## config.mk

```make
export PLATFORM = asap7
export DESIGN_NAME = updi_multi_target_seq
export DESIGN_NICKNAME = d
export VERILOG_FILES = /design/src/rtl/updi_seq_pkg.sv /design/src/rtl/updi_multi_target_seq_timer.sv /design/src/rtl/updi_multi_target_seq.sv
export SDC_FILE = /design/constraint.sdc
export NUM_CORES = 1
export LEC_CHECK = 0
export CORE_MARGIN = 1
export CORE_UTILIZATION = 56
export CORNER = TC
export CTS_CLUSTER_SIZE = 14
export DETAILED_ROUTE_END_ITERATION = 12
export DONT_BUFFER_PORTS = 1
export PLACE_DENSITY_LB_ADDON = 0.08
export SETUP_SLACK_MARGIN = 10.0
export SLEW_MARGIN = 15
export SYNTH_ARGS = -nofsm -noshare
export SYNTH_HDL_FRONTEND = slang
export SYNTH_SLANG_ARGS = --single-unit
```

## constraint.sdc

```tcl
# times in ps, capacitances in fF
create_clock -name clk -period 594 [get_ports clk]
set_input_delay 118.8 -clock clk [delete_from_list [all_inputs] [get_ports clk]]
set_output_delay 118.8 -clock clk [all_outputs]
set_load 2 [all_outputs]
```

## src/rtl/updi_seq_pkg.sv

```systemverilog
// Shared types, defaults and sizing helpers for the multi-target UPDI sequencer.
// Latency: n/a (compile-time definitions only).
// Backpressure: n/a.
package updi_seq_pkg;

    typedef enum logic [3:0] {
        S_IDLE,
        S_SCAN,
        S_SETTLE,
        S_START,
        S_WAIT_BUSY,
        S_RUN,
        S_CHECK,
        S_ABORT,
        S_DONE
    } seq_state_t;

    // Defaults for a 100 MHz core clock: 10 us pin settle, 1 s programming watchdog.
    localparam int DEFAULT_SETTLE_CLKS      = 1000;
    localparam int DEFAULT_RUN_TIMEOUT_CLKS = 100_000_000;

    // Width of a down-counter able to hold the largest of the three loads.
    function automatic int timer_width(input int a, input int b, input int c);
        int m;
        m = a;
        if (b > m) m = b;
        if (c > m) m = c;
        return (m < 1) ? 1 : $clog2(m + 1);
    endfunction

    // Width of a target index; never below one bit.
    function automatic int sel_width(input int n);
        return (n > 1) ? $clog2(n) : 1;
    endfunction

endpackage

```

## src/rtl/updi_multi_target_seq_timer.sv

```systemverilog
// Loadable down-counter shared by the settle, busy-wait and run-watchdog phases.
// Latency: load takes effect on the next clock; each enabled clock decrements by one, holding at zero.
// Backpressure: none; load has priority over en.
// Ports: clk, rst (async active-high), load/load_val, en -> value, zero (value == 0).
module updi_seq_timer #(
    parameter int W = 8
) (
    input  logic         clk,
    input  logic         rst,
    input  logic         load,
    input  logic [W-1:0] load_val,
    input  logic         en,
    output logic [W-1:0] value,
    output logic         zero
);

    logic [W-1:0] value_q;
    logic [W-1:0] value_d;

    always_comb begin
        value_d = value_q;
        if (load) begin
            value_d = load_val;
        end else if (en && (value_q != '0)) begin
            value_d = value_q - W'(1);
        end
    end

    always_ff @(posedge clk or posedge rst) begin
        if (rst) begin
            value_q <= '0;
        end else begin
            value_q <= value_d;
        end
    end

    assign value = value_q;
    assign zero  = (value_q == '0);

endmodule

```

## src/rtl/updi_multi_target_seq.sv

```systemverilog
// Steps one shared UPDI programmer across N_TARGETS pins: select, settle, start, watch, retry, report.
// Latency: SETTLE_CLKS from pin select to prog_start; done N_TARGETS+2 clocks after start for an empty mask.
// Backpressure: start is only accepted in IDLE; start pulses during a sequence are dropped.
// Ports: start/target_mask in; busy, done, pass_mask, fail_mask, cur_target out;
//        pin_sel (one-hot mux), prog_rst, prog_start to the programmer; prog_busy, phy_error from it.
// Build option: define UPDI_SEQ_STOP_ON_FAIL_EN to end the sequence at the first target that fails.
module updi_multi_target_seq
    import updi_seq_pkg::*;
#(
    parameter int N_TARGETS        = 4,
    parameter int MAX_RETRIES      = 2,
    parameter int SETTLE_CLKS      = DEFAULT_SETTLE_CLKS,
    parameter int BUSY_WAIT_CLKS   = 16,
    parameter int RUN_TIMEOUT_CLKS = DEFAULT_RUN_TIMEOUT_CLKS
) (
    input  logic                               clk,
    input  logic                               rst,
    input  logic                               start,
    input  logic [N_TARGETS-1:0]               target_mask,
    output logic                               busy,
    output logic                               done,
    output logic [N_TARGETS-1:0]               pass_mask,
    output logic [N_TARGETS-1:0]               fail_mask,
    output logic [sel_width(N_TARGETS)-1:0]    cur_target,
    output logic [N_TARGETS-1:0]               pin_sel,
    output logic                               prog_rst,
    output logic                               prog_start,
    input  logic                               prog_busy,
    input  logic                               phy_error
);

    localparam int CW = sel_width(N_TARGETS);
    localparam int TW = timer_width(SETTLE_CLKS, BUSY_WAIT_CLKS, RUN_TIMEOUT_CLKS);

    localparam logic [TW-1:0]        SETTLE_T = TW'(SETTLE_CLKS);
    localparam logic [TW-1:0]        BUSY_T   = TW'(BUSY_WAIT_CLKS);
    localparam logic [TW-1:0]        RUN_T    = TW'(RUN_TIMEOUT_CLKS);
    localparam logic [CW:0]          END_IDX  = (CW + 1)'(N_TARGETS);
    localparam logic [2:0]           MAX_R    = 3'(MAX_RETRIES);
    localparam logic [N_TARGETS-1:0] ONE      = N_TARGETS'(1);

    seq_state_t             state_q, state_d;
    logic [CW:0]            idx_q, idx_d;       // one extra bit so "past last" is representable
    logic [2:0]             retry_q, retry_d;
    logic                   err_q, err_d;       // sticky per-attempt error
    logic                   busy_q, busy_d;
    logic [N_TARGETS-1:0]   mask_q, mask_d;
    logic [N_TARGETS-1:0]   pass_q, pass_d;
    logic [N_TARGETS-1:0]   fail_q, fail_d;
    logic [N_TARGETS-1:0]   pin_q, pin_d;
    logic [CW-1:0]          cur_q, cur_d;

    logic                   tmr_load;
    logic [TW-1:0]          tmr_load_val;
    logic                   tmr_en;
    logic [TW-1:0]          tmr_value;
    logic                   tmr_zero;
    logic                   tmr_expire;

    logic [N_TARGETS-1:0]   mask_sh;
    logic                   mask_bit;
    logic                   past_last;
    logic [N_TARGETS-1:0]   onehot;

    updi_seq_timer #(.W(TW)) u_timer (
        .clk      (clk),
        .rst      (rst),
        .load     (tmr_load),
        .load_val (tmr_load_val),
        .en       (tmr_en),
        .value    (tmr_value),
        .zero     (tmr_zero)
    );

    // A phase loaded with K lasts exactly K clocks: it ends on the clock whose decrement
    // reaches zero (or immediately when K is zero).
    assign tmr_expire = tmr_zero || (tmr_value == TW'(1));

    // Shift instead of indexing so an index past the last target never selects out of range.
    assign mask_sh   = mask_q >> idx_q;
    assign mask_bit  = mask_sh[0];
    assign past_last = (idx_q >= END_IDX);
    assign onehot    = ONE << idx_q;

    always_comb begin
        state_d      = state_q;
        idx_d        = idx_q;
        retry_d      = retry_q;
        err_d        = err_q;
        busy_d       = busy_q;
        mask_d       = mask_q;
        pass_d       = pass_q;
        fail_d       = fail_q;
        pin_d        = pin_q;
        cur_d        = cur_q;
        tmr_load     = 1'b0;
        tmr_load_val = '0;
        tmr_en       = 1'b0;
        done         = 1'b0;
        prog_start   = 1'b0;
        prog_rst     = 1'b0;

        case (state_q)
            S_IDLE: begin
                if (start) begin
                    mask_d  = target_mask;
                    pass_d  = '0;
                    fail_d  = '0;
                    idx_d   = '0;
                    retry_d = '0;
                    busy_d  = 1'b1;
                    state_d = S_SCAN;
                end
            end
            S_SCAN: begin
                if (past_last) begin
                    state_d = S_DONE;
                end else if (!mask_bit) begin
                    idx_d = idx_q + (CW + 1)'(1);
                end else begin
                    pin_d        = onehot;
                    cur_d        = idx_q[CW-1:0];
                    tmr_load     = 1'b1;
                    tmr_load_val = SETTLE_T;
                    state_d      = S_SETTLE;
                end
            end
            S_SETTLE: begin
                tmr_en = 1'b1;
                if (tmr_expire) begin
                    state_d = S_START;
                end
            end
            S_START: begin
                prog_start   = 1'b1;
                err_d        = 1'b0;
                tmr_load     = 1'b1;
                tmr_load_val = BUSY_T;
                state_d      = S_WAIT_BUSY;
            end
            S_WAIT_BUSY: begin
                if (prog_busy) begin
                    tmr_load     = 1'b1;
                    tmr_load_val = RUN_T;
                    state_d      = S_RUN;
                end else begin
                    tmr_en = 1'b1;
                    if (tmr_expire) begin
                        state_d = S_ABORT;
                    end
                end
            end
            S_RUN: begin
                if (phy_error) begin
                    err_d = 1'b1;
                end
                // Busy dropping wins over a watchdog expiring on the same clock.
                if (!prog_busy) begin
                    state_d = S_CHECK;
                end else begin
                    tmr_en = 1'b1;
                    if (tmr_expire) begin
                        state_d = S_ABORT;
                    end
                end
            end
            S_ABORT: begin
                prog_rst = 1'b1;
                err_d    = 1'b1;
                state_d  = S_CHECK;
            end
            S_CHECK: begin
                if (!err_q) begin
                    pass_d  = pass_q | onehot;
                    retry_d = '0;
                    idx_d   = idx_q + (CW + 1)'(1);
                    pin_d   = '0;
                    state_d = S_SCAN;
                end else if (retry_q < MAX_R) begin
                    retry_d      = retry_q + 3'd1;
                    tmr_load     = 1'b1;
                    tmr_load_val = SETTLE_T;
                    state_d      = S_SETTLE;
                end else begin
                    fail_d  = fail_q | onehot;
                    retry_d = '0;
                    idx_d   = idx_q + (CW + 1)'(1);
                    pin_d   = '0;
`ifdef UPDI_SEQ_STOP_ON_FAIL_EN
                    state_d = S_DONE;
`else
                    state_d = S_SCAN;
`endif
                end
            end
            S_DONE: begin
                done    = 1'b1;
                busy_d  = 1'b0;
                pin_d   = '0;
                state_d = S_IDLE;
            end
            default: begin
                state_d = S_IDLE;
            end
        endcase
    end

    always_ff @(posedge clk or posedge rst) begin
        if (rst) begin
            state_q <= S_IDLE;
            idx_q   <= '0;
            retry_q <= '0;
            err_q   <= 1'b0;
            busy_q  <= 1'b0;
            mask_q  <= '0;
            pass_q  <= '0;
            fail_q  <= '0;
            pin_q   <= '0;
            cur_q   <= '0;
        end else begin
            state_q <= state_d;
            idx_q   <= idx_d;
            retry_q <= retry_d;
            err_q   <= err_d;
            busy_q  <= busy_d;
            mask_q  <= mask_d;
            pass_q  <= pass_d;
            fail_q  <= fail_d;
            pin_q   <= pin_d;
            cur_q   <= cur_d;
        end
    end

    assign busy       = busy_q;
    assign pass_mask  = pass_q;
    assign fail_mask  = fail_q;
    assign pin_sel    = pin_q;
    assign cur_target = cur_q;

endmodule

```

==> impl_metrics.ini, run 1 <==
[status]
outcome = finished clean

[floorplanning]
start_util_pct = 58.0
placementRows = 34
core_area_um2 = 86.8
fp.dieW_um = 11.5
fp.dieH_um = 11.5
ios = 27
die_area_um2 = 132

[critical_path]
path_buf_inv = 1
reg2reg_slack_ps = 145
r2r-end = u_timer.value[16]
critPathMaxStageDelay_ps = 113
reg2reg_from = state_q[1]
reg2regPathDepth = 6
cp_top_family = simple AND/OR/NAND/NOR gates
cp-end-kind = register
path_cells = INVx1 -> AND4x1 -> AOI211x1 -> NAND2x1 -> OA21x2 -> AOI22x1
crit_fanout = 14
critPathRequiredTime_ps = 654
worst-setup-path-type = register to register
cp-start-kind = register
crit_arrival_ps = 509
crit_slowest_cell = DFFASRHQNx1

[place]
placed_area_um2 = 52.8
io_buffers = 0
place.gp.congestion = 0.551
dp_hpwl_um = 635
dp_cells = 450

[layout]
diodes = 0
final_layout_size_suffix_gt1_share_pct = 23.1
finalNetCount = 398
synthToLayoutAreaGrowth_pct = 6.63
fin_util_pct = 61.9
fillCellCount = 496
stdcell_count = 458
fin_area_um2 = 53.7

[global_route]
gr-usage-all-layers_pct = 8.22
grt_pass1_wl_um = 1440
grt-ovfl-total = 0
grt_max_degree = 57
grt_pass1_vias = 2877

[yosys]
synth_most_common_cell = DFFASRHQNx1
seq_area_frac_synth_pct = 42.2
synth.largest_area_cell = DFFASRHQNx1
ys_warn_count = 1
synth_area_um2 = 50.3
synthTopCellsByCount = 56 x DFFASRHQNx1, 38 x INVx1, 26 x AND3x1
ys_seq_elements = 56
netlist.area_leader.share_pct = 42.2
ys_top_cells_by_area = DFFASRHQNx1 42%, OA21x2 4.7%, AND3x1 4.5%, NAND2x1 4.2%, AO21x1 3.3%
synth.distinct_cells = 41
syn_inst = 346
ys.flop_type = DFFASRHQNx1
async_reset_ff_share_pct = 100
avgSynthCellArea_um2 = 0.146

[power]
power_frac_comb_pct = 4.0
leakage_nw = 46.1
power_mw = 0.128
pwr-share-seq_pct = 54.9
p_per_area_mw_per_mm2 = 2380
p_clk_share_pct = 41.1
switching_share_pct = 35.1
vdd_ir_drop_max_uv = 850
intPower_mw = 0.0830
switching_power_mw = 0.0449

[timing]
finalClockSkew_ps = 9.20
tns_ps = 0
final_hold_viol_count = 0
min_period_ps = 449
setup_viol_count_final = 0
tightest_slew_ps = 252
timing.final.max_slew_violations = 0
max-slew-margin-rel_pct = 21.1
fmax_mhz = 2230
rsz0062_at_grt = no
finalCritPeriodShare_pct = 75.5

[clock_tree]
path_clk_slew_ps = 58
cts_hold_buf = 0
cts_setup_buffers = 0
cts_resized = 0
cts_max_level = 2
clock_latency_ps = 64
numCtsBuffers = 5
cts_root_buf = BUFx2
clock_sinks = 56
cts_tree = done
cts_buffer_depth = 2

[routing]
drc = 0
vias = 3354
routed_via_density = 7.32
drt_iter0_drc = 123
postRouteAntennaNets = 0
drt-m2-wl_um = 372
wl_per_cell_um = 1.93
firstDrtPassIters = 4
routed_wl_um = 885
wl_m3_um = 411
wl_m4_um = 86

[min_path]
min-delay-start = target_mask[0]
hold_depth = 1
hold_end = mask_q[0]
holdCritPathClass = input pin to register

[run]
maxCapViolCount = 0
[cells by family after synthesis]
| logic type | count (synthesis) | share of synthesized area, % |
|---|---|---|
| flops | 56 | 42.2 |
| xor+xnor | 12 | 4.00 |
| other cells | 1 | 0.0869 |
| simple gates | 122 | 24.5 |
| compound gates | 96 | 21.7 |
| buf+inv | 59 | 7.53 |
[routing by layer]
layer	vias to the layer above	global-route usage, %	part of all wire, %
M2	1898	21.6	42
M5	0	1.59	1.6
M6	0	0	0
M4	24	2.22	9.7
M1	1231	-	-
M7	-	0	0
M3	201	15.1	46
[power groups by stage]
stage	clock, mW	combinational (mW)	sequential [mW]
floorplan	0	0.00456	0.0732
global placement	0	0.00500	0.0731
detailed placement	0	0.00503	0.0731
CTS	0.0537	0.00503	0.0703
global route	0.0557	0.00554	0.0703
finish	0.0526	0.00508	0.0703
[per-stage QoR]
step	hold WS, ps	worst slack (ps)
final	48.5	145
after global routing	44.4	135
after CTS	48.1	153
after detailed placement	57.2	164
after global placement	56.8	173
after floorplan	54.8	280
[cell usage in the layout (no fill, tap or decap), types with 9 or more instances in the layout]
master	count
DFFASRHQNx1	56
TIEHIx1	56
INVx1	37
AND3x1	26
NAND2x1	24
OA21x2	23
AO21x1	19
AND2x2	18
AND4x1	10
OA211x2	9
OAI21x1	9
NOR2x1	9
OR3x1	9
[sequential cells by signal (all words and copies together) (netlist names)]
signal	count
pass_mask	4
retry_q	2
state_q	4
u_timer.value	27
idx_q	3
fail_mask	4
pin_sel	4
cur_target	2
err_q	1
busy	1
mask_q	4
[worst max-delay path by stage]
stage	end	from	cells after the start
6_report	u_timer.value[16]	state_q[1]	6
5_1_grt	u_timer.value[21]	state_q[1]	6
4_1_cts	u_timer.value[16]	state_q[1]	6
3_5_place_dp	u_timer.value[5]	state_q[1]	6
3_3_place_gp	u_timer.value[5]	state_q[1]	6
2_1_floorplan	u_timer.value[3]	prog_busy	6
[worst register-to-register path, stage delays in order, from the launching register on]
cell and delay, ps:
DFFASRHQNx1 113, INVx1 47, AND4x1 75, AOI211x1 59, NAND2x1 80, OA21x2 56, AOI22x1 16
[layout make-up]
type	instances	area [um2]	share of cell area (%)
Inverter	40	1.84	3.42
Tie cell	56	2.45	4.56
Tap cell	68	1.98	3.69
Multi-Input combinational cell	230	25.3	47.1
Clock buffer	5	0.365	0.679
Clock inverter	3	0.539	1.00
Sequential cell	56	21.2	39.5
(Power assumes the default switching activity.)
==> inputs of run 2 (changes only) <==
--- a/config.mk
+++ b/config.mk
@@ -5,6 +5,7 @@
 export SDC_FILE = /design/constraint.sdc
 export NUM_CORES = 1
 export LEC_CHECK = 0
+export ABC_AREA = 1
 export CORE_MARGIN = 1
 export CORE_UTILIZATION = 56
 export CORNER = TC
==> constraint.sdc (replaced) <==
# times in ps, capacitances in fF
create_clock -name clk -period 420 [get_ports clk]
set_input_delay 84 -clock clk [delete_from_list [all_inputs] [get_ports clk]]
set_output_delay 84 -clock clk [all_outputs]
set_load 2 [all_outputs]
==> impl_metrics.ini, run 2 <==
[routing]
drt-m2-wl_um = 329
routed_wl_um = 919
routed_via_density = 6.44
wl_m4_um = 61
wl_m3_um = 505
drt_iter0_drc = 61
firstDrtPassIters = 3
vias = 3398
drc = 0
postRouteAntennaNets = 0
wl_per_cell_um = 1.74

[floorplanning]
fp.dieW_um = 11.7
placementRows = 35
fp.dieH_um = 11.7
ios = 27
core_area_um2 = 91.9
start_util_pct = 57.9
die_area_um2 = 138

[global_route]
grt_pass1_vias = 3091
top_usage_layer = M3
grt_pass1_wl_um = 1480
grtUsagem3_pct = 19.5
m4_usage_pct = 1.75
grt-ovfl-total = 0
grt_use_m2_pct = 17.4
grt_max_degree = 57
gr-usage-all-layers_pct = 8.34

[min_path]
holdCritPathClass = input pin to register
min-delay-start = target_mask[2]
hold_depth = 1

[yosys]
synth_area_um2 = 53.2
avgSynthCellArea_um2 = 0.133
synth_most_common_cell = INVx1
synth.distinct_cells = 34
syn_inst = 401
netlist.area_leader.share_pct = 39.9
synth.largest_area_cell = DFFASRHQNx1
ys_top_cells_by_area = DFFASRHQNx1 40%, NOR2x1 8.1%, NAND2x1 6.1%, AO21x1 5.6%, AOI21x1 5.5%
seq_area_frac_synth_pct = 39.9
ys_seq_elements = 56
ys.flop_type = DFFASRHQNx1
async_reset_ff_share_pct = 100
synthTopCellsByCount = 58 x INVx1, 56 x DFFASRHQNx1, 49 x NOR2x1
ys_warn_count = 1

[critical_path]
crit_fanout = 14
critPathRequiredTime_ps = 463
reg2reg_from = state_q[0]
worst-setup-path-type = register to register
cp-end-kind = register
reg2reg_slack_ps = 30
startpoint = state_q[0]
cp-start-kind = register
crit_arrival_ps = 433
reg2regPathDepth = 9

[clock_tree]
cts_hold_buf = 0
numCtsBuffers = 5
clock_sinks = 56
cts_max_level = 2
path_clk_slew_ps = 55
cts_tree = done
clock_latency_ps = 63
cts_setup_buffers = 0
cts_resized = 0
cts_root_buf = BUFx2
cts_buffer_depth = 2

[run]
maxCapViolCount = 0

[layout]
diodes = 0
stdcell_count = 528
fillCellCount = 533
final_layout_size_suffix_gt1_share_pct = 18.3
fin_util_pct = 63.1
synthToLayoutAreaGrowth_pct = 8.88
finalNetCount = 466
layout_commonest_cell = INVx1
final_cell_mix = 57 x INVx1, 56 x DFFASRHQNx1, 56 x TIEHIx1
largest_reg_flops = 27

[timing]
min_period_ps = 390
finalCritPeriodShare_pct = 92.8
rsz0062_at_grt = no
fmax_mhz = 2570
final_hold_viol_count = 0
timing.final.max_slew_violations = 0
tightest_slew_ps = 239
finalClockSkew_ps = 8.29
whs_ps = 15.3
max-slew-margin-rel_pct = 25.2
tns_ps = 0
setup_viol_count_final = 0

[place]
io_buffers = 0
dp_hpwl_um = 701
dp_cells = 520
place.gp.congestion = 0.529

[power]
leakage_nw = 37.2
power_mw = 0.949
p_per_area_mw_per_mm2 = 16400
vdd_ir_drop_max_uv = 5800

[status]
outcome = finished clean
==> run 2: changes by cell type after synthesis, sizes merged, moves of 12 or more <==
cell | previous run | this run
NOR2 | 10 | 57
INV | 40 | 63
NAND2 | 26 | 46
AOI21 | 7 | 25
AND4 | 16 | 2
AO21 | 22 | 34
==> run 2: where the power goes <==
part	total, mW	internal, mW	switching [mW]
Clock	0.0738	0.0178	0.0561
Sequential	0.276	0.223	0.0537
Combinational	0.599	0.228	0.370
Total	0.949	0.469	0.480
==> run 2: layout make-up <==
| class | count | area, um2 | area share (%) |
|---|---|---|---|
| multi-input cells | 270 | 28.0 | 48.3 |
| flip-flops and latches | 56 | 21.2 | 36.6 |
| inverters | 63 | 2.92 | 5.03 |
| tie cells | 56 | 2.45 | 4.23 |
| well taps | 70 | 2.04 | 3.52 |
| clock inverters | 3 | 0.539 | 0.931 |
| repair buffers | 5 | 0.437 | 0.755 |
| clock buffers | 5 | 0.365 | 0.629 |
==> run 2: per-layer routing <==
metal / part of all wire, % / up-vias
M7: 0 / -
M3: 55 / 125
M2: 36 / 1916
M6: 0 / 0
M5: 2.4 / 0
M1: - / 1330
M4: 6.6 / 27
==> run 2: critical path, stage by stage, from the launching register on <==
cell and delay (ps):
DFFASRHQNx1 88, INVx2 22, NOR2x1 20, AND2x2 30, OR3x1 41, NAND2x2 42, INVx4 22, NOR2x2 34
NOR2x2 43, AOI21x1 20
==> run 2: kinds of logic (layout without fill, tap and decap cells) <==
group | count (synthesis) | in the layout | synth area share (%)
other cells | 1 | 56 | 0.0822
buf+inv | 74 | 76 | 7.48
simple gates | 163 | 163 | 30.0
xor+xnor | 10 | 10 | 3.01
compound gates | 97 | 97 | 19.5
flops | 56 | 56 | 39.9
==> run 2: worst paths after layout <==
path                                           to
worst min-delay path                    mask_q[2]
min in group asynchronous       u_timer.value[19]
worst min register to register               busy
worst max register to register  u_timer.value[24]
worst max-delay path            u_timer.value[24]
max in group asynchronous       u_timer.value[14]
==> run 2: stage by stage <==
step	area (um2)	worst slack [ps]
global route	57.9	18.4
global placement	57.0	43.7
floorplan	55.6	81.4
CTS	57.9	32.8
detailed placement	57.0	39.3
finish	57.9	30.1
==> inputs of run 3 (changes only) <==
--- a/config.mk
+++ b/config.mk
@@ -5,7 +5,6 @@
 export SDC_FILE = /design/constraint.sdc
 export NUM_CORES = 1
 export LEC_CHECK = 0
-export ABC_AREA = 1
 export CORE_MARGIN = 1
 export CORE_UTILIZATION = 56
 export CORNER = TC
==> impl_metrics.ini, run 3 (same netlist as run 1, synthesis figures left out) <==
[place]
dp_cells = 454
placed_area_um2 = 53.1
place.gp.congestion = 0.534
dp_hpwl_um = 645
io_buffers = 0

[layout]
final_cell_mix = 56 x DFFASRHQNx1, 56 x TIEHIx1, 37 x INVx1
diodes = 0
regArea_um2 = 21.2
fin_util_pct = 62.3
synthToLayoutAreaGrowth_pct = 7.30
fillCellCount = 469
final_layout_size_suffix_gt1_share_pct = 23.9
stdcell_count = 462
fin_area_um2 = 54.0
finalNetCount = 402
multi_input_area_um2 = 25.3
largest_reg_flops = 27

[floorplanning]
core_area_um2 = 86.8
placementRows = 34
fp.dieH_um = 11.5
fp.dieW_um = 11.5
ios = 27
start_util_pct = 58.0
die_area_um2 = 132

[timing]
tightest_slew_ps = 242
finalCritPeriodShare_pct = 92.8
timing.final.max_slew_violations = 0
rsz0062_at_grt = no
finalClockSkew_ps = 8.53
min_period_ps = 390
setup_viol_count_final = 0
tns_ps = 0
fmax_mhz = 2570
max-slew-margin-rel_pct = 24.3
final_hold_viol_count = 0

[critical_path]
reg2regPathDepth = 6
r2r-end = u_timer.value[14]
critPathMaxStageDelay_ps = 113
cp_top_family = simple AND/OR/NAND/NOR gates
path_cells = NOR2x1 -> AND3x1 -> AOI211x1 -> NAND2x1 -> OA21x2 -> AOI22x1
crit_slowest_cell = DFFASRHQNx1
cp-start-kind = register
crit_fanout = 14
path_buf_inv = 0
reg2reg_from = state_q[0]
reg2reg_slack_ps = 30
critPathRequiredTime_ps = 461
worst-setup-path-type = register to register
crit_arrival_ps = 431
cp-end-kind = register

[routing]
drt_iter0_drc = 109
drt-m2-wl_um = 372
wl_m3_um = 414
firstDrtPassIters = 3
wl_m4_um = 94
wl_per_cell_um = 1.94
vias = 3443
routed_via_density = 7.45
drc = 0
routed_wl_um = 896
postRouteAntennaNets = 0

[clock_tree]
cts_root_buf = BUFx2
cts_max_level = 2
cts_buffer_depth = 2
cts_setup_buffers = 0
clock_latency_ps = 63
path_clk_slew_ps = 57
clock_sinks = 56
cts_resized = 0
cts_tree = done
cts_hold_buf = 0
numCtsBuffers = 5

[global_route]
grt_pass1_wl_um = 1480
grt-ovfl-total = 0
grt_max_degree = 57
m4_usage_pct = 2.49
grt_use_m2_pct = 22.2
grt_pass1_vias = 3010
gr-usage-all-layers_pct = 8.37
top_usage_layer = M2
grtUsagem3_pct = 15.3

[power]
p_per_area_mw_per_mm2 = 3340
leakage_nw = 46.9
vdd_ir_drop_max_uv = 1580
power_mw = 0.180

[min_path]
hold_end = mask_q[0]
holdCritPathClass = input pin to register
hold_depth = 1
min-delay-start = target_mask[0]

[status]
outcome = finished clean

[run]
maxCapViolCount = 0
## run 3: cell count changes in the layout (fill, tap and decap cells not counted), sizes merged, moves of 10 or more
cell and change:
NOR2 -47, AO21 -12, AND4 +14, INV -23
NAND2 -20, AOI21 -18, OA21 +10
## run 3: cell type report
cell class | instances | share of cell area [%]
Clock buffer | 5 | 0.675
Clock inverter | 3 | 0.972
Inverter | 40 | 3.40
Multi-Input combinational cell | 230 | 46.8
Sequential cell | 56 | 39.3
Tap cell | 68 | 3.67
Tie cell | 56 | 4.53
Timing Repair Buffer | 4 | 0.648
## run 3: layer usage
layer | part of all wire [%] | vias to the layer above
M4 | 10 | 23
M2 | 42 | 1956
M5 | 1.7 | 0
M1 | - | 1242
M6 | 0 | 0
M7 | 0 | -
M3 | 46 | 222
## run 3: where the power goes
part	total (mW)	leakage, nW	switching [mW]	internal [mW]
registers	0.0994	9.04	0	0.0993
clock network	0.0739	0.739	0.0564	0.0175
logic	0.00720	37.1	0.00687	0.000293
## run 3: worst max-delay path by stage
stage                          start           endpoint  slack, ps  depth (start not counted)
finish                    state_q[0]  u_timer.value[14]         30                          6
global placement          state_q[0]  u_timer.value[14]         53                          6
floorplan           u_timer.value[1]  u_timer.value[25]        119                          6
global route              state_q[0]  u_timer.value[14]         19                          6
CTS                       state_q[0]  u_timer.value[14]         35                          6
detailed placement        state_q[0]  u_timer.value[14]         43                          6
## run 3: per-stage QoR
step,setup WS [ps],hold slack [ps]
CTS,35.1,15.4
finish,30.4,14.5
global placement,52.5,57.0
floorplan,119,54.8
global route,19.4,10.6
detailed placement,43.5,57.5
